<file path="config.mk">
export PLATFORM = ihp-sg13g2
export DESIGN_NAME = keep_packer
export DESIGN_NICKNAME = d
export VERILOG_FILES = /design/src/rtl/keep_packer_pkg.sv /design/src/rtl/keep_packer_lane_compactor.sv /design/src/rtl/keep_packer.sv
export SDC_FILE = /design/constraint.sdc
export NUM_CORES = 1
export LEC_CHECK = 0
export ABC_AREA = 1
export BUFFER_PORTS_ARGS = -buffer_cell sg13g2_buf_2
export CAP_MARGIN = 20
export CORE_AREA = 20 20 83 86
export CTS_CLUSTER_SIZE = 4
export DETAILED_ROUTE_END_ITERATION = 10
export DIE_AREA = 0 0 103 106
export MAX_ROUTING_LAYER = Metal4
export PLACE_DENSITY_LB_ADDON = 0.3
export SLEW_MARGIN = 5
export SYNTH_ARGS = -nofsm -noshare
export SYNTH_HDL_FRONTEND = slang
export SYNTH_SLANG_ARGS = --single-unit
</file>
<file path="constraint.sdc">
create_clock -name clk -period 1.85 [get_ports clk]
set_clock_uncertainty 0.15 [all_clocks]
set_input_delay 0.185 -clock clk [delete_from_list [all_inputs] [get_ports clk]]
set_output_delay 0.185 -clock clk [all_outputs]
set_load 0.005 [all_outputs]
</file>
<file path="src/rtl/keep_packer_pkg.sv">
// Shared types and helpers for keep_packer: FSM state encoding, lane popcount
// and contiguous keep-mask generation, sized for up to KP_MAX_LANES lanes.
package keep_packer_pkg;

  typedef enum logic {
    ACCUM = 1'b0,
    FLUSH = 1'b1
  } kp_state_e;

  localparam int unsigned KP_MAX_LANES = 32;
  localparam int unsigned KP_CNT_W     = 8;

  function automatic logic [KP_CNT_W-1:0] kp_popcount(input logic [KP_MAX_LANES-1:0] v);
    logic [KP_CNT_W-1:0] n;
    n = '0;
    for (int i = 0; i < KP_MAX_LANES; i++) begin
      if (v[i]) n = n + KP_CNT_W'(1);
    end
    return n;
  endfunction

  // Lanes [0, n) set, everything above cleared.
  function automatic logic [KP_MAX_LANES-1:0] kp_keep_mask(input logic [KP_CNT_W-1:0] n);
    logic [KP_MAX_LANES-1:0] m;
    for (int i = 0; i < KP_MAX_LANES; i++) begin
      m[i] = (KP_CNT_W'(i) < n);
    end
    return m;
  endfunction

endpackage

</file>
<file path="src/rtl/keep_packer_lane_compactor.sv">
// Combinational lane compactor: moves kept lanes down to the lowest indices in
// ascending order and reports how many lanes were kept.
module lane_compactor #(
  parameter int KEEP_WIDTH   = 3,
  parameter int T_DATA_WIDTH = 1,
  parameter int CNT_W        = $clog2(KEEP_WIDTH + 1)
) (
  input  logic [KEEP_WIDTH-1:0]   keep_i,
  input  logic [T_DATA_WIDTH-1:0] lanes_i [KEEP_WIDTH],
  output logic [T_DATA_WIDTH-1:0] dense_o [KEEP_WIDTH],
  output logic [CNT_W-1:0]        count_o
);
  import keep_packer_pkg::*;

  logic [CNT_W-1:0] acc;
  logic [CNT_W-1:0] pos [KEEP_WIDTH];

  assign count_o = CNT_W'(kp_popcount(KP_MAX_LANES'(keep_i)));

  // pos[i] is the destination slot of lane i: number of kept lanes below it.
  always_comb begin
    acc = '0;
    for (int i = 0; i < KEEP_WIDTH; i++) begin
      pos[i] = acc;
      if (keep_i[i]) acc = acc + CNT_W'(1);
    end
  end

  always_comb begin
    for (int o = 0; o < KEEP_WIDTH; o++) begin
      dense_o[o] = '0;
      for (int i = 0; i < KEEP_WIDTH; i++) begin
        if (keep_i[i] && (pos[i] == CNT_W'(o))) dense_o[o] = lanes_i[i];
      end
    end
  end

endmodule

</file>
<file path="src/rtl/keep_packer.sv">
// AXI-Stream keep compactor: removes keep holes and merges lanes across beats.
// Optional statistics counters are enabled with `define KEEP_PACKER_STATS_EN.
module keep_packer #(
  parameter int KEEP_WIDTH   = 3,
  parameter int T_DATA_WIDTH = 1,
  parameter int CNT_WIDTH    = $clog2(2 * KEEP_WIDTH + 1)
) (
  input  logic                    clk,
  input  logic                    rst_n,
  input  logic                    s_valid_i,
  input  logic                    s_last_i,
  input  logic [KEEP_WIDTH-1:0]   s_keep_i,
  input  logic [T_DATA_WIDTH-1:0] s_data_i [KEEP_WIDTH],
  output logic                    s_ready_o,
  output logic                    m_valid_o,
  input  logic                    m_ready_i,
  output logic                    m_last_o,
  output logic [KEEP_WIDTH-1:0]   m_keep_o,
  output logic [T_DATA_WIDTH-1:0] m_data_o [KEEP_WIDTH]
`ifdef KEEP_PACKER_STATS_EN
  ,
  output logic [31:0]             pkt_count_o,
  output logic [31:0]             drop_count_o
`endif
);
  import keep_packer_pkg::*;

  localparam int BUF_LANES = 2 * KEEP_WIDTH;
  localparam logic [CNT_WIDTH-1:0] KW_C = CNT_WIDTH'(KEEP_WIDTH);

  kp_state_e              state_q, state_d;
  logic [CNT_WIDTH-1:0]   cnt_q, cnt_d;
  logic [T_DATA_WIDTH-1:0] buf_q   [BUF_LANES];
  logic [T_DATA_WIDTH-1:0] buf_d   [BUF_LANES];
  logic [T_DATA_WIDTH-1:0] shifted [BUF_LANES];
  logic [T_DATA_WIDTH-1:0] dense   [KEEP_WIDTH];
  logic [CNT_WIDTH-1:0]   pc;
  logic [CNT_WIDTH-1:0]   base;
  logic                   pop;
  logic                   push;

  lane_compactor #(
    .KEEP_WIDTH  (KEEP_WIDTH),
    .T_DATA_WIDTH(T_DATA_WIDTH),
    .CNT_W       (CNT_WIDTH)
  ) u_compactor (
    .keep_i (s_keep_i),
    .lanes_i(s_data_i),
    .dense_o(dense),
    .count_o(pc)
  );

  // Master side is decoded purely from registered state; nothing from s_* reaches m_*.
  assign m_valid_o = (state_q == FLUSH) || (cnt_q >= KW_C);
  assign m_last_o  = (state_q == FLUSH) && (cnt_q <= KW_C);

  always_comb begin
    m_keep_o = '0;
    if (state_q == FLUSH) begin
      m_keep_o = m_last_o ? KEEP_WIDTH'(kp_keep_mask(KP_CNT_W'(cnt_q))) : '1;
    end else if (m_valid_o) begin
      m_keep_o = '1;
    end
  end

  always_comb begin
    for (int i = 0; i < KEEP_WIDTH; i++) m_data_o[i] = buf_q[i];
  end

  assign pop       = m_valid_o && m_ready_i;
  assign s_ready_o = rst_n && (state_q == ACCUM) && ((cnt_q < KW_C) || pop);
  assign push      = s_valid_i && s_ready_o;

  always_comb begin
    for (int i = 0; i < BUF_LANES; i++) begin
      shifted[i] = (i < KEEP_WIDTH) ? buf_q[i + KEEP_WIDTH] : '0;
    end
  end

  always_comb begin
    state_d = state_q;
    cnt_d   = cnt_q;
    buf_d   = buf_q;
    base    = cnt_q;
    case (state_q)
      ACCUM: begin
        if (pop) begin
          buf_d = shifted;
          base  = cnt_q - KW_C;
        end
        cnt_d = base;
        if (push) begin
          // Append the compacted lanes right after what survives the pop.
          for (int i = 0; i < BUF_LANES; i++) begin
            for (int k = 0; k < KEEP_WIDTH; k++) begin
              if (((base + CNT_WIDTH'(k)) == CNT_WIDTH'(i)) && (CNT_WIDTH'(k) < pc)) begin
                buf_d[i] = dense[k];
              end
            end
          end
          cnt_d = base + pc;
          if (s_last_i) state_d = FLUSH;
        end
      end
      FLUSH: begin
        if (m_ready_i) begin
          buf_d = shifted;
          if (m_last_o) begin
            cnt_d   = '0;
            state_d = ACCUM;
          end else begin
            cnt_d = cnt_q - KW_C;
          end
        end
      end
      default: begin
        state_d = ACCUM;
        cnt_d   = '0;
      end
    endcase
  end

  always_ff @(posedge clk) begin
    if (!rst_n) begin
      state_q <= ACCUM;
      cnt_q   <= '0;
      for (int i = 0; i < BUF_LANES; i++) buf_q[i] <= '0;
    end else begin
      state_q <= state_d;
      cnt_q   <= cnt_d;
      buf_q   <= buf_d;
    end
  end

`ifdef KEEP_PACKER_STATS_EN
  logic [31:0] pkt_count_q;
  logic [31:0] drop_count_q;

  always_ff @(posedge clk) begin
    if (!rst_n) begin
      pkt_count_q  <= '0;
      drop_count_q <= '0;
    end else begin
      if (m_valid_o && m_ready_i && m_last_o) pkt_count_q <= pkt_count_q + 32'd1;
      if (push && (s_keep_i == '0) && !s_last_i) drop_count_q <= drop_count_q + 32'd1;
    end
  end

  assign pkt_count_o  = pkt_count_q;
  assign drop_count_o = drop_count_q;
`endif

endmodule

</file>
==> After elaboration in Yosys (flattened, before gate mapping) <==
Index checks and enable logic that the tools add are counted.
{ "totals": {"regBits": 10, "output_inout_bits": 9, "word_cells": 129} }
{ "classes": {"n_addsub": 7, "order_cmp": 9, "eq_ne": 20, "muxes": 48, "bitwise": 1, "n_reduce_logical": 36} }
{ "ops": {"columns": ["operator", "n"], "rows": [
  ["1-bit 2-to-1 mux", 31],
  ["3-bit 2-to-1 mux", 10],
  ["1-bit logical AND", 29],
  ["3-bit by 2-bit == test with 1-bit output (second input constant)", 7],
  ["3-bit == test (second input constant)", 6],
  ["6-bit 2-to-1 mux", 3],
  ["3-bit zero test", 5],
  ["3-bit by 1-bit == test with 1-bit output (second input constant)", 4],
  ["1-bit by 3-bit less-than comparator with 1-bit output (first input constant)", 4],
  ["6-bit one-hot mux with 2 select lines", 1],
  ["3-bit by 1-bit adder with 3-bit output (second input constant)", 2],
  ["2-bit by 3-bit less-than comparator with 1-bit output (first input constant)", 2],
  ["3-bit one-hot mux with 2 select lines", 1],
  ["1-bit by 1-bit adder with 2-bit output (second input constant)", 2],
  ["3-bit by 2-bit adder with 3-bit output (second input constant)", 1],
  ["3-bit adder", 1],
  ["3-bit by 2-bit >= comparator with 1-bit output (second input constant)", 1],
  ["3-bit by 2-bit less-or-equal comparator with 1-bit output (second input constant)", 1],
  ["3-bit by 2-bit less-than comparator with 1-bit output (second input constant)", 1],
  ["3-bit by 2-bit subtractor with 3-bit output (second input constant)", 1],
  ["1-bit by 2-bit == test with 1-bit output (second input constant)", 1],
  ["1-bit logical OR", 2],
  ["2-bit 2-to-1 mux", 1],
  ["2-bit != test (second input constant)", 1],
  ["other kinds (3)", 3]
]} }

==> Logic depth before layout (Yosys ltp) <==
Gate-level depths: netlist of the first run.
{ "logic_depth": {"word_depth": 12, "depth_mapped": 15, "depth_no_buf": 15} }

==> Hierarchy <==
Synthesis of the first run repeated with hierarchy kept, for this count alone.
{ "hier_totals": {"hier_cells": 228, "hier_area_um2": 2293.4} }
{ "by_module_without_submodules": {"columns": ["mod", "n_inst", "cells_each", "area_each_um2", "seq_area_each_um2"], "rows": [
  ["keep_packer", 1, 202, 2090.2, 489.9],
  ["lane_compactor", 1, 26, 203.2, 0.0]
]} }

==> Worst setup path before layout of the first run <==
No wires, ideal clock.
{ "synth_path": {"path_type": "register to register", "from": "register cnt_q[1]", "to": "register buf_q, in the netlist m_data_o[0]", "arrival_time_ns": 1.200, "slack_ns": 0.382, "path_stages_with_launch": 16, "path_buffers": 0, "cell_sequence": "dfrbpq_1 -> nand2_2 -> nand3_1 -> nand2_2 -> nand2_2 -> nand2_2 -> inv_2 -> nor3_2 -> nand2_1 -> nand2_1 -> nand3_1 -> o21ai_1 -> nand2b_1 -> nand2_1 -> nand2_1 -> nor2_2"} }
{ "synth_via": {"elab_chain_len": 12, "word_cells_on_any_way": 24, "cone_classes": "add/sub: 3; order compare: 2; eq/ne: 3; mux: 8; reduce/logical: 8"} }
{ "synth_lines": {"columns": ["item", "line", "text"], "rows": [
  ["start: declaration", "keep_packer.sv:32", "logic [CNT_WIDTH-1:0] cnt_q, cnt_d;"],
  ["start signal: assignment", "keep_packer.sv:130", "cnt_q <= cnt_d;"],
  ["3-bit by 2-bit >= comparator with 1-bit output (*)", "keep_packer.sv:54", "assign m_valid_o = (state_q == FLUSH) || (cnt_q >= KW_C);"],
  ["1-bit logical OR (*)", "keep_packer.sv:54", null],
  ["via m_valid_o", "keep_packer.sv:15", "output logic m_valid_o,"],
  ["1-bit logical AND (*)", "keep_packer.sv:70", "assign pop = m_valid_o && m_ready_i;"],
  ["3-bit 2-to-1 mux", "keep_packer.sv:87", "if (pop) begin"],
  ["3-bit 2-to-1 mux", "keep_packer.sv:85", "case (state_q)"],
  ["3-bit by 1-bit adder with 3-bit output / 3-bit by 2-bit == test with 1-bit output (equally long branches)", "keep_packer.sv:96", "if (((base + CNT_WIDTH'(k)) == CNT_WIDTH'(i)) && (CNT_WIDTH'(k) < pc)) begin"],
  ["3-bit by 2-bit == test with 1-bit output / 1-bit logical AND (equally long branches)", "keep_packer.sv:96", null],
  ["1-bit logical AND / 1-bit 2-to-1 mux (equally long branches)", "keep_packer.sv:96", null],
  ["1-bit 2-to-1 mux (2 in a row)", "keep_packer.sv:96", null],
  ["6-bit 2-to-1 mux (*)", "keep_packer.sv:92", "if (push) begin"],
  ["6-bit one-hot mux with 2 select lines (*)", "keep_packer.sv:85", null],
  ["end signal: assignment", "keep_packer.sv:131", "buf_q <= buf_d;"],
  ["end: declaration", "keep_packer.sv:33", "logic [T_DATA_WIDTH-1:0] buf_q [BUF_LANES];"]
]} }
Mark *: on every way through the listed nets, which the timed path passes. The rest lies on a longest branch. The select of a mux whose other input is x is not followed.
A chain may end at the register's enable or synchronous reset.

==> Worst setup path in the final report of the first run <==
{ "layout_path": {"from": "register state_q", "to": "register buf_q[0] in the netlist's numbering"} }
{ "layout_via": {"elab_chain_len": 11, "word_cells_on_any_way": 24, "cone_classes": "add/sub: 2; eq/ne: 4; mux: 8; bitwise: 1; reduce/logical: 9"} }
{ "layout_lines": {"columns": ["item", "line", "text"], "rows": [
  ["start: declaration", "keep_packer.sv:31", "kp_state_e state_q, state_d;"],
  ["start signal: assignment", "keep_packer.sv:129", "state_q <= state_d;"],
  ["1-bit logical OR", "keep_packer.sv:54", null],
  ["1-bit logical AND", "keep_packer.sv:70", null],
  ["3-bit 2-to-1 mux", "keep_packer.sv:87", null],
  ["3-bit 2-to-1 mux", "keep_packer.sv:85", null],
  ["3-bit by 1-bit adder with 3-bit output / 3-bit == test (equally long branches)", "keep_packer.sv:96", null],
  ["3-bit == test / 1-bit logical AND (equally long branches)", "keep_packer.sv:96", null],
  ["1-bit logical AND / 1-bit 2-to-1 mux (equally long branches)", "keep_packer.sv:96", null],
  ["1-bit 2-to-1 mux (2 in a row)", "keep_packer.sv:96", null],
  ["6-bit 2-to-1 mux", "keep_packer.sv:92", null],
  ["6-bit one-hot mux with 2 select lines", "keep_packer.sv:85", null]
]} }
Parallel ways exist; a longest one is shown, timed or not. The select of a mux whose other input is x is not followed.

==> results summary, run 1 <==
The area added between synthesis and finish is 15.1%. After synthesis, the mean cell area works out to 10.3 um2. The share of layout cells above drive strength 1 came out at 16.9%. The worst min-delay path class is input pin to flip-flop. The horizontal die dimension is 103 um. The share of total power in combinational logic came out at 31.1%. The routed layout has 1429 vias.

The via count of the first global-routing pass came to 1364. The number of clock sinks came out at 10. The critical path is of the flip-flop to flip-flop type. Setup repair after global routing left no endpoint under its margin.

The flow ran to the end, and the final reports show no timing, DRC or antenna violations. The initial detailed-routing violation count came out at 142. The worst setup path is launched from a flip-flop.

The clock root buffer master is sg13g2_buf_2. The post-cts hold buffer count came out at 0. The synthesized area is 2030 um2. Data on the critical path arrives at its endpoint at 1.59 ns. The relative slew slack came out at 86.0%.

The clock network latency to the later pin of the worst-skew pair is 0.16 ns. The total I/O pin count came out at 20. The placed wire-length estimate after detailed placement is 3.94 mm. Before CTS, the worst setup slack after placement is 0.131 ns. The final instance count without filler cells came out at 231. The clock power share is 13.6%. The first-pass iteration count of the detailed router came out at 4. The number of placed instances, taps included, is 225. The total CTS buffers came out at 3. The first global-routing pass estimated 8.09 mm of wire. The worst hold-check slack is 0.0467 ns. Using the TritonRoute via totals, the vias-per-cell ratio works out to 6.19. The fraction of power spent switching nets came out at 29.7%.

Summed over all layers, the global routing overflow is 0. The average wire length per cell after detail routing came out at 21.0 um. The internal power of the cells totals 0.000407 W. VDD sags by at most 2.39 mV.

The number of port buffers is 19. Walking the worst path, the cells encountered are inv_4 -> nand3_1 -> buf_4 -> nand2_2 -> nand2_1 -> nand2_2 -> nor2_2 -> inv_1 -> nor2b_1 -> a21oi_1 -> o21ai_1 -> nand2_1 -> nand2_1 -> a21oi_1. The final-report hold violation count is 0.

The largest net degree at the start of global routing is 9. The initial core utilization came out at 53.7%. The global routing usage summed across all routing layers came out at 9.03%. Sequential cells were found to cover 24.2% of the synthesized design area. The area inside the core boundary is 3770 um2. The sequential fraction of design power is 55.2%. The max-capacitance violation count is 0. The number of nets in the layout is 244. The total wire length after detailed routing came out at 4.85 mm. For this design, the slowest cell found on the critical path is sg13g2_dfrbpq_1. The number of max-slew violations in the final report came out at 0. The data required time at the worst endpoint came out at 1.74 ns. The count of antenna diodes in the layout came out at 0. The max-fanout violation count came out at 0. Tap insertion was completed with 0 tapcells. The clock-pin slew on the worst setup and hold paths came out at 0.06 ns. STA classifies the critical path endpoint as a flip-flop. The number of setup violations in the final report came out at 0. The y dimension of the die is 106 um. The final estimated routing congestion in global placement is 0.590. In the routed design, unresolved DRC markers number 0.

The cell type contributing the most total cell area after synthesis is sg13g2_dfrbpq_1. The number of core rows came out at 16. The post-route minimum period is 1.70 ns. The library cell appearing most often on the critical path is sg13g2_nand2_1. Static timing analysis puts the maximum clock frequency at 587 MHz. In this run the power density over the cells is 248 nW/um2. CTS built an H-tree with a depth of 1. TritonCTS built the clock tree.

The setup TNS after final layout came out at 0 ns. The area fraction of the dominant cell type after synthesis came out at 24.2%. Dividing the final minimum period by the clock period gives 92.0%. The worst setup slack after layout is 0.147 ns.

The number of library cell types mapped by synthesis came out at 24. The initial antenna violation count came out at 0. The largest stage delay on the critical path came out at 0.27 ns. Among all flip-flop cells after synthesis, the most frequent one is sg13g2_dfrbpq_1. By area the synthesized netlist is led by sg13g2_dfrbpq_1 (24%), sg13g2_nand2_1 (14%), sg13g2_a21oi_1 (9.4%).

The leakage power summed over all cells is 97.2 nW. The number of cells produced by synthesis came out at 197. The area of the die is 10900 um2. In this run the remaining antenna-violating nets after routing total 0. Summed over all nets, the switching power comes to 0.000172 W.

The number of synthesis warnings is 1. In this run the deepest clock path goes through 2 buffers. The critical-path maximum fanout is 6.

At the pin with the least slew margin, the transition time is 0.350 ns. The register bit count reported by yosys is 10.
-- worst max-delay path: cells and delay by family (launching register included) --
family	cells	cell delay [ns]
compound gates	3	0.23
buf+inv	3	0.25
flops	1	0.27
simple gates	8	0.70
-- per-layer routing --
| layer | wire length (um) | share of wire [%] | vias up | global-route usage (%) |
|---|---|---|---|---|
| Metal5 | 0 | 0 | - | - |
| Metal4 | 331 | 6.8 | 0 | 0.322 |
| Metal3 | 2030 | 42 | 65 | 9.12 |
| Metal2 | 2480 | 51 | 653 | 17.6 |
| Metal1 | - | - | 711 | - |
-- repair_timing --
item / 4_1_cts / 5_1_grt
resized for setup: 0 / 4
setup buffers: 0 / 3
endpoints found under the setup margin: 0 / 6
-- flip-flops by register name, summed over array words and instances, names as in the netlist --
signal    count
cnt_q         3
buf_q         3
m_data_o      3
state_q       1
-- worst paths after layout --
kind                                from        to  slack, ns  cells past startpoint
worst max-delay path             state_q  buf_q[0]       0.15                     14
worst min register to register  buf_q[1]  buf_q[1]       0.19                      2
worst min-delay path            s_last_i   state_q       0.05                      3
worst max register to register   state_q  buf_q[0]       0.15                     14
-- final cells by class --
cell class                 instances  area [um2]
clock buffer                       3        27.2
fill                             226        1440
inverter                          29         167
multi-input combinational        152        1340
sequential                        10         492
tie                               10        72.6
timing repair buffer              27         240
-- power by group through the flow --
| stage | clock network [W] | logic, W | registers (W) |
|---|---|---|---|
| 3_5_place_dp | 0 | 0.000171 | 0.000324 |
| 3_3_place_gp | 0 | 0.000167 | 0.000324 |
| 4_1_cts | 0.0000842 | 0.000172 | 0.000319 |
| 6_report | 0.0000790 | 0.000180 | 0.000320 |
| 5_1_grt | 0.0000889 | 0.000202 | 0.000321 |
| 2_1_floorplan | 0 | 0.000118 | 0.000323 |
-- logic make-up (layout without fill, tap and decap cells) --
kind of cell,after synthesis,in the layout,share of synthesized area [%]
and+or+nand+nor,103,103,41.7
AOI/OAI and AO/OA,46,46,21.5
buffers and inverters,34,59,10.1
DFF,10,10,24.2
xor gates and xnor gates,3,3,2.15
other,1,10,0.358
-- cell usage after synthesis (2+ instances only) --
master / count
sg13g2_inv_2: 2
sg13g2_and2_1: 2
sg13g2_a22oi_1: 5
sg13g2_xnor2_1: 3
sg13g2_nand2_2: 5
sg13g2_nor2_1: 24
sg13g2_inv_1: 26
sg13g2_nand2_1: 40
sg13g2_nor2b_1: 2
sg13g2_a221oi_1: 2
sg13g2_nand4_1: 2
sg13g2_nand2b_1: 3
sg13g2_dfrbpq_1: 10
sg13g2_buf_1: 4
sg13g2_nor2_2: 3
sg13g2_nor3_1: 3
sg13g2_nand3_1: 17
sg13g2_a21oi_1: 21
sg13g2_o21ai_1: 18
-- through the flow --
step	util (%)	instance area, um2	total power [W]
final	61.9	2340	0.000579
after CTS	60.7	2290	0.000575
after global placement	60.0	2260	0.000491
after floorplan	-	2090	0.000441
after detailed placement	60.0	2260	0.000495
after global routing	61.9	2340	0.000611
-- placed cells by master (no fill, tap or decap) --
cell / n
sg13g2_and2_1: 2
sg13g2_buf_4: 1
sg13g2_dfrbpq_1: 9
sg13g2_inv_2: 2
sg13g2_nand4_1: 2
sg13g2_inv_4: 1
sg13g2_buf_2: 23
sg13g2_nand2_2: 6
sg13g2_inv_1: 26
sg13g2_nand3_1: 17
sg13g2_a221oi_1: 2
sg13g2_nor2_2: 3
sg13g2_nor2_1: 24
sg13g2_nor4_1: 1
sg13g2_nor3_2: 2
sg13g2_nand2b_1: 3
sg13g2_nand2_1: 39
sg13g2_buf_1: 6
sg13g2_a22oi_1: 5
sg13g2_a21oi_1: 21
sg13g2_xnor2_1: 3
sg13g2_tiehi: 10
sg13g2_o21ai_1: 18
sg13g2_nor3_1: 2
sg13g2_nor2b_1: 2
sg13g2_dfrbpq_2: 1
(Power assumes the default switching activity.)
==> run 2, diff against run 1 <==
CTS_BUF_LIST = sg13g2_buf_8   (was not set)
==> run 2 against run 1 <==
Sequential share of layout area decreased by 0.65 points. Total power increased by 18%. First-iteration DRC count increased by 27%. Flip-flop and latch count unchanged. Global-route usage increased by 0.16 points. Register-to-register slack about the same. Sequential power about the same. Cell count increased by 1.3%. Critical path depth increased by 1. Worst setup slack got worse by 0.0047 ns.
==> results summary, run 2 (synthesis results as in run 1) <==
The floorplan step defined a core boundary enclosing 3770 um2. The initial detailed-routing violation count came out at 180. The number of max-slew violations in the final report came out at 0. The initial utilization of the core area, before any placement, comes to 53.7%. The total CTS buffers is 3. The clock network latency to the later pin of the worst-skew pair is 0.13 ns.

The library cells used most frequently in the layout, excluding fill and tap cells, are sg13g2_nand2_1 (39), sg13g2_inv_1 (26), sg13g2_nor2_1 (23). The clock drives 10 sinks. The floorplan has 16 rows.

In this run, placement finished with an instance count of 225. The initial antenna violation count came to 0. The max-capacitance violation count came out at 0. The slew at the pin closest to its max-slew limit is 0.317 ns.

The final-report hold violation count was 0. The run finished with clean final reports. The clock period could shrink to 1.71 ns. The maximum operating frequency came out at 586 MHz. The power per unit of standard cell area is 286 nW/um2.

The most common library cell in the layout ignoring fill and taps is sg13g2_nand2_1. Of the cells placed in the final design, the portion with a size suffix greater than 1 is 16.2%. The power after layout came out at 0.000686 W. The post-route DRC violation count is 0. In this run the count of I/O pins placed on the die edge is 20. The routed design uses 2.02 mm of Metal3 wire.

The maximum level of the CTS H-tree is 1. The placed wire-length estimate after detailed placement came out at 3.94 mm. The number of nets in the layout is 247. The y dimension of the die came out at 106 um.

The number of port buffers came out at 19. The number of vias per cell is 6.15. The peak ir drop on the vdd network came out at 4.91 mV. In the final layout, the multi-input gates occupy 1340 um2.

The sequential standard cell area came out at 490 um2. The relative slew slack came out at 87.3%. The area added between synthesis and finish is 18.3%. The longest clock path from root to sink contains 2 buffers. The number of well taps is 0. TritonCTS built the clock tree. The final clock period utilization by the worst path is 92.3%. The post-cts hold buffer count is 0.

0 antenna diodes ended up in the layout. Data on the critical path arrives at its endpoint at 1.56 ns. The first-pass iteration count of the detailed router is 4. Routability-driven placement finished with a final weighted congestion of 0.590.

The max-fanout violation count is 0. The data required time at the worst endpoint came out at 1.70 ns. The number of setup violations in the final report is 0. Setup repair after global routing left no endpoint under its margin.

The setup TNS after final layout is 0 ns. The critical path is of the flip-flop to flip-flop type. The critical path endpoint category is a flip-flop.

The first global-routing pass estimated 8.11 mm of wire. The area of the die is 10900 um2. Dividing the detail-routed wire length by the instance count gives 21.0 um.

The tree is rooted in a sg13g2_buf_8. The detailed-route via count came out at 1439. The clock-pin slew on the worst setup and hold paths came out at 0.03 ns. The largest net degree at the start of global routing is 9. STA classifies the critical path startpoint as a flip-flop. The number of filler cells placed in the layout came out at 220. The min-delay analysis places its worst path in the category input pin to flip-flop. The final instance count without filler cells is 234. After detailed routing, the wire length on Metal2 is 2.59 mm. The routed design has 4.92 mm of wire. The global routing usage summed across all routing layers came out at 9.19%. The via count of the first global-routing pass came out at 1354. The leakage power summed over all cells came out at 95.0 nW. The horizontal die dimension came out at 103 um. The detail route stage leaves a number of antenna-violating nets equal to 0. The length of routed Metal4 wiring is 303 um.

The critical-path maximum fanout came out at 5. After global routing the overflow that remains totals 0.
[run 2: report_power, final]
| group | total [W] | internal, W | switching, W |
|---|---|---|---|
| clock | 0.000179 | 0.000119 | 0.0000597 |
| sequential | 0.000323 | 0.000313 | 0.00000985 |
| combinational | 0.000184 | 0.0000665 | 0.000118 |
| total | 0.000686 | 0.000499 | 0.000187 |
[run 2: path summary, 6_finish.rpt]
check	startpoint	end	slack, ns	cells after the start
hold / removal	s_last_i	state_q	0.09	3
setup reg to reg	cnt_q[0]	m_data_o[0]	0.14	15
hold reg to reg	buf_q[1]	buf_q[1]	0.18	2
setup / recovery	cnt_q[0]	m_data_o[0]	0.14	15
[run 2: what timing repair did]
item                       in CTS  in global routing
setup buffers                   0                  6
setup endpoints to repair       0                  6
hold endpoints to repair        0                  0
resized for setup               0                  3
[run 2: worst max-delay path, stage by stage (launching register included)]
cell             delay (ns)
sg13g2_dfrbpq_1        0.20
sg13g2_buf_1           0.15
sg13g2_nor2_1          0.08
sg13g2_nor2_1          0.11
sg13g2_nand3_1         0.11
sg13g2_nand2_2         0.09
sg13g2_inv_2           0.06
sg13g2_nor3_2          0.15
sg13g2_nand2_1         0.08
sg13g2_nand2_1         0.05
sg13g2_nand3_1         0.07
sg13g2_o21ai_1         0.06
sg13g2_nand2b_1        0.07
sg13g2_nand2_1         0.04
sg13g2_nand2_1         0.06
sg13g2_nor2_2          0.05
[run 2: routing by layer]
layer | up-vias | share of wire (%) | global-route usage [%]
Metal3 | 63 | 41 | 9.12
Metal5 | - | 0 | -
Metal2 | 658 | 53 | 18.2
Metal1 | 718 | - | -
Metal4 | 0 | 6.2 | 0.322
[run 2: cell type report]
| type | count | share of cell area, % |
|---|---|---|
| Multi-Input combinational cell | 152 | 55.9 |
| Sequential cell | 10 | 20.4 |
| Timing Repair Buffer | 30 | 10.8 |
| Inverter | 29 | 6.95 |
| Tie cell | 10 | 3.02 |
| Clock buffer | 3 | 2.95 |
[run 2: metrics by stage]
step / hold slack (ns) / instance area (um2) / setup WS (ns) / utilization, %
finish: 0.0902 / 2400 / 0.142 / 63.6
global route: 0.107 / 2400 / 0.0160 / 63.6
CTS: 0.0892 / 2340 / 0.103 / 61.9
detailed placement: 0.173 / 2260 / 0.131 / 60.0
global placement: 0.165 / 2260 / 0.225 / 60.0
floorplan: 0.122 / 2090 / 0.382 / -
==> run 3, diff against run 2 <==
clock period = 1.7 ns   (was 1.85 ns; I/O delays follow)
==> run 3 against run 2 <==
Clock-buffer cell count did not move. Maximum frequency rose by 3.7%. Hold slack worse by 0.016 ns. Critical path type unchanged. Critical endpoint is now buf_q[2]. Largest cell class unchanged. Largest power group unchanged.
==> results summary, run 3 (synthesis results as in run 1) <==
The run finished with clean final reports. The highest-delay cell along the critical path is sg13g2_dfrbpq_1. In this run, the combinational gates consume 27.4% of the power. The count of antenna diodes in the layout is 0. The initial antenna violation count came out at 0. The total CTS buffers came out at 3. In the routed design, unresolved DRC markers number 0.

The maximum operating frequency came out at 607 MHz. The number of nets in the layout is 255. The Metal3 routed wirelength is 1.84 mm. The die covers 10900 um2. The highest metal layer with signal wires is Metal4. Clock tree synthesis selected as its root buffer the cell sg13g2_buf_8. Dividing the detail-routed wire length by the instance count gives 19.6 um. The number of setup violations in the final report is 0.

For this run, the detailed router's first-pass iteration total came to 4. The length of routed Metal4 wiring is 404 um. The final clock period utilization by the worst path is 96.9%. The worst setup path is launched from a flip-flop.

The max-capacitance violation count came out at 0. The setup slack at placement came out at -0.0595 ns. The final estimated routing congestion in global placement is 0.600. The floorplan has 16 rows.

The worst min-delay path class is input pin to flip-flop. Leaving out fill and tap cells, the most frequent cells in the layout are sg13g2_nand2_1 (37), sg13g2_inv_1 (26), sg13g2_buf_2 (23). In the post-route analysis, the smallest setup slack over all paths is 0.0528 ns.

The power after layout came out at 0.000742 W. At the worst endpoint, the arrival time is 1.49 ns. The critical path goes through inv_1 -> nand3_1 -> buf_2 -> nand3_1 -> nand2_2 -> nor3_2 -> buf_2 -> nand2_1 -> nand3_1 -> nand2_1 -> o21ai_1 -> a21oi_1.

The via count of the first global-routing pass came out at 1293. TritonCTS built the clock tree. The length of routed wiring on Metal2 came out at 2.49 mm.

For the final routed database, the setup TNS stands at 0 ns. The area inside the core boundary is 3770 um2. At the worst endpoint, the required time is 1.55 ns. The overflow left after global routing is 0. The global routing usage summed across all routing layers came out at 8.61%.

The initial core utilization is 53.7%. The relative slew slack is 87.7%. The analysis attributes to net switching a power of 0.000196 W. The maximum level of the CTS H-tree came out at 1. For the finished layout, the period the worst path requires is 1.65 ns. The worst setup path is captured at a flip-flop.

The post-route antenna net violation count is 0. The number of max-slew violations in the final report came out at 0. The number of vias per cell is 6.08. The clock-pin slew on the worst setup and hold paths is 0.03 ns. Net switching is 26.4% of the power. The critical-path maximum fanout is 5. The clock network latency to the later pin of the worst-skew pair came out at 0.12 ns. The classification of the worst setup path is flip-flop to flip-flop.

The number of clock sinks is 10. Power spread over the standard cell area amounts to 300 nW/um2. The number of port buffers is 19.

The number of filler cells placed in the layout is 237. The worst hold-check slack is 0.0742 ns. The detailed-route via count came out at 1471. The max-fanout violation count came out at 0. The horizontal die dimension is 103 um. VDD sags by at most 3.48 mV. The internal power came out at 0.000546 W. The final-report hold violation count is 0. The largest stage delay on the critical path is 0.20 ns. At the pin with the least slew margin, the transition time is 0.309 ns. The number of well taps came out at 0. The area added between synthesis and finish is 22.2%. Summed over all cells, the static leakage comes to 86.6 nW.

Setup repair after global routing could not meet its margin everywhere. The maximum buffer depth of the clock tree came out at 2. Registers are responsible for 47.0% of the overall power. The total wire length after detailed routing is 4.74 mm.

The global-route wire length before repair came out at 7.60 mm. The placed wire-length estimate after detailed placement is 3.76 mm. The library cell appearing most often on the critical path is sg13g2_nand3_1. The total I/O pin count came out at 20. The largest net degree at the start of global routing came out at 9. The initial detailed-routing violation count came out at 190. The share of layout cells above drive strength 1 is 19.4%. The final instance count without filler cells is 242. The y dimension of the die is 106 um. The clock power share came out at 25.6%. The cell total after placement is 230. Leaving out fill and tap cells, the most frequent cell in the layout is sg13g2_nand2_1.
## run 3: final timing paths
kind                  from       end  slack, ns  cells past startpoint
setup / recovery  cnt_q[2]  buf_q[2]       0.05                     12
hold / removal    s_last_i   state_q       0.07                      3
setup reg to reg  cnt_q[2]  buf_q[2]       0.05                     12
hold reg to reg   buf_q[1]  buf_q[1]       0.17                      2
## run 3: what timing repair did
| item | 4_1_cts | 5_1_grt |
|---|---|---|
| pin swaps | 1 | 5 |
| resized for setup | 0 | 12 |
| setup endpoints to repair | 2 | 6 |
| hold buffers | 0 | 0 |
| setup buffers | 2 | 7 |
## run 3: cell type report
class                      instances  area [um2]  share of cell area [%]
multi-input combinational        152        1360                    54.8
timing repair buffer              38         318                    12.8
inverter                          29         167                    6.74
sequential                        10         492                    19.8
tie                               10        72.6                    2.93
clock buffer                       3        70.8                    2.86
## run 3: metrics by stage
stage,cell area [um2],util [%]
2_1_floorplan,2090,-
3_3_place_gp,2300,61.0
3_5_place_dp,2300,61.0
4_1_cts,2390,63.3
5_1_grt,2480,65.7
6_report,2480,65.7
## run 3: metal layers
layer	up-vias	track usage, %
Metal1	736	-
Metal2	660	17.5
Metal3	75	8.23
Metal4	0	0.230
Metal5	-	-
## run 3: power groups by stage
stage               clock network [W]  logic [W]  registers [W]
finish                       0.000190   0.000203       0.000349
detailed placement                  0   0.000186       0.000351
floorplan                           0   0.000129       0.000351
global placement                    0   0.000182       0.000351
global route                 0.000205   0.000227       0.000350
CTS                          0.000197   0.000188       0.000349
## run 3: critical path: cells and delay by family (launching register included)
kind	cells	cell delay, ns
AND/OR/NAND/NOR	7	0.62
buffers and inverters	3	0.31
AO/OA/AOI/OAI	2	0.24
flip-flops	1	0.20
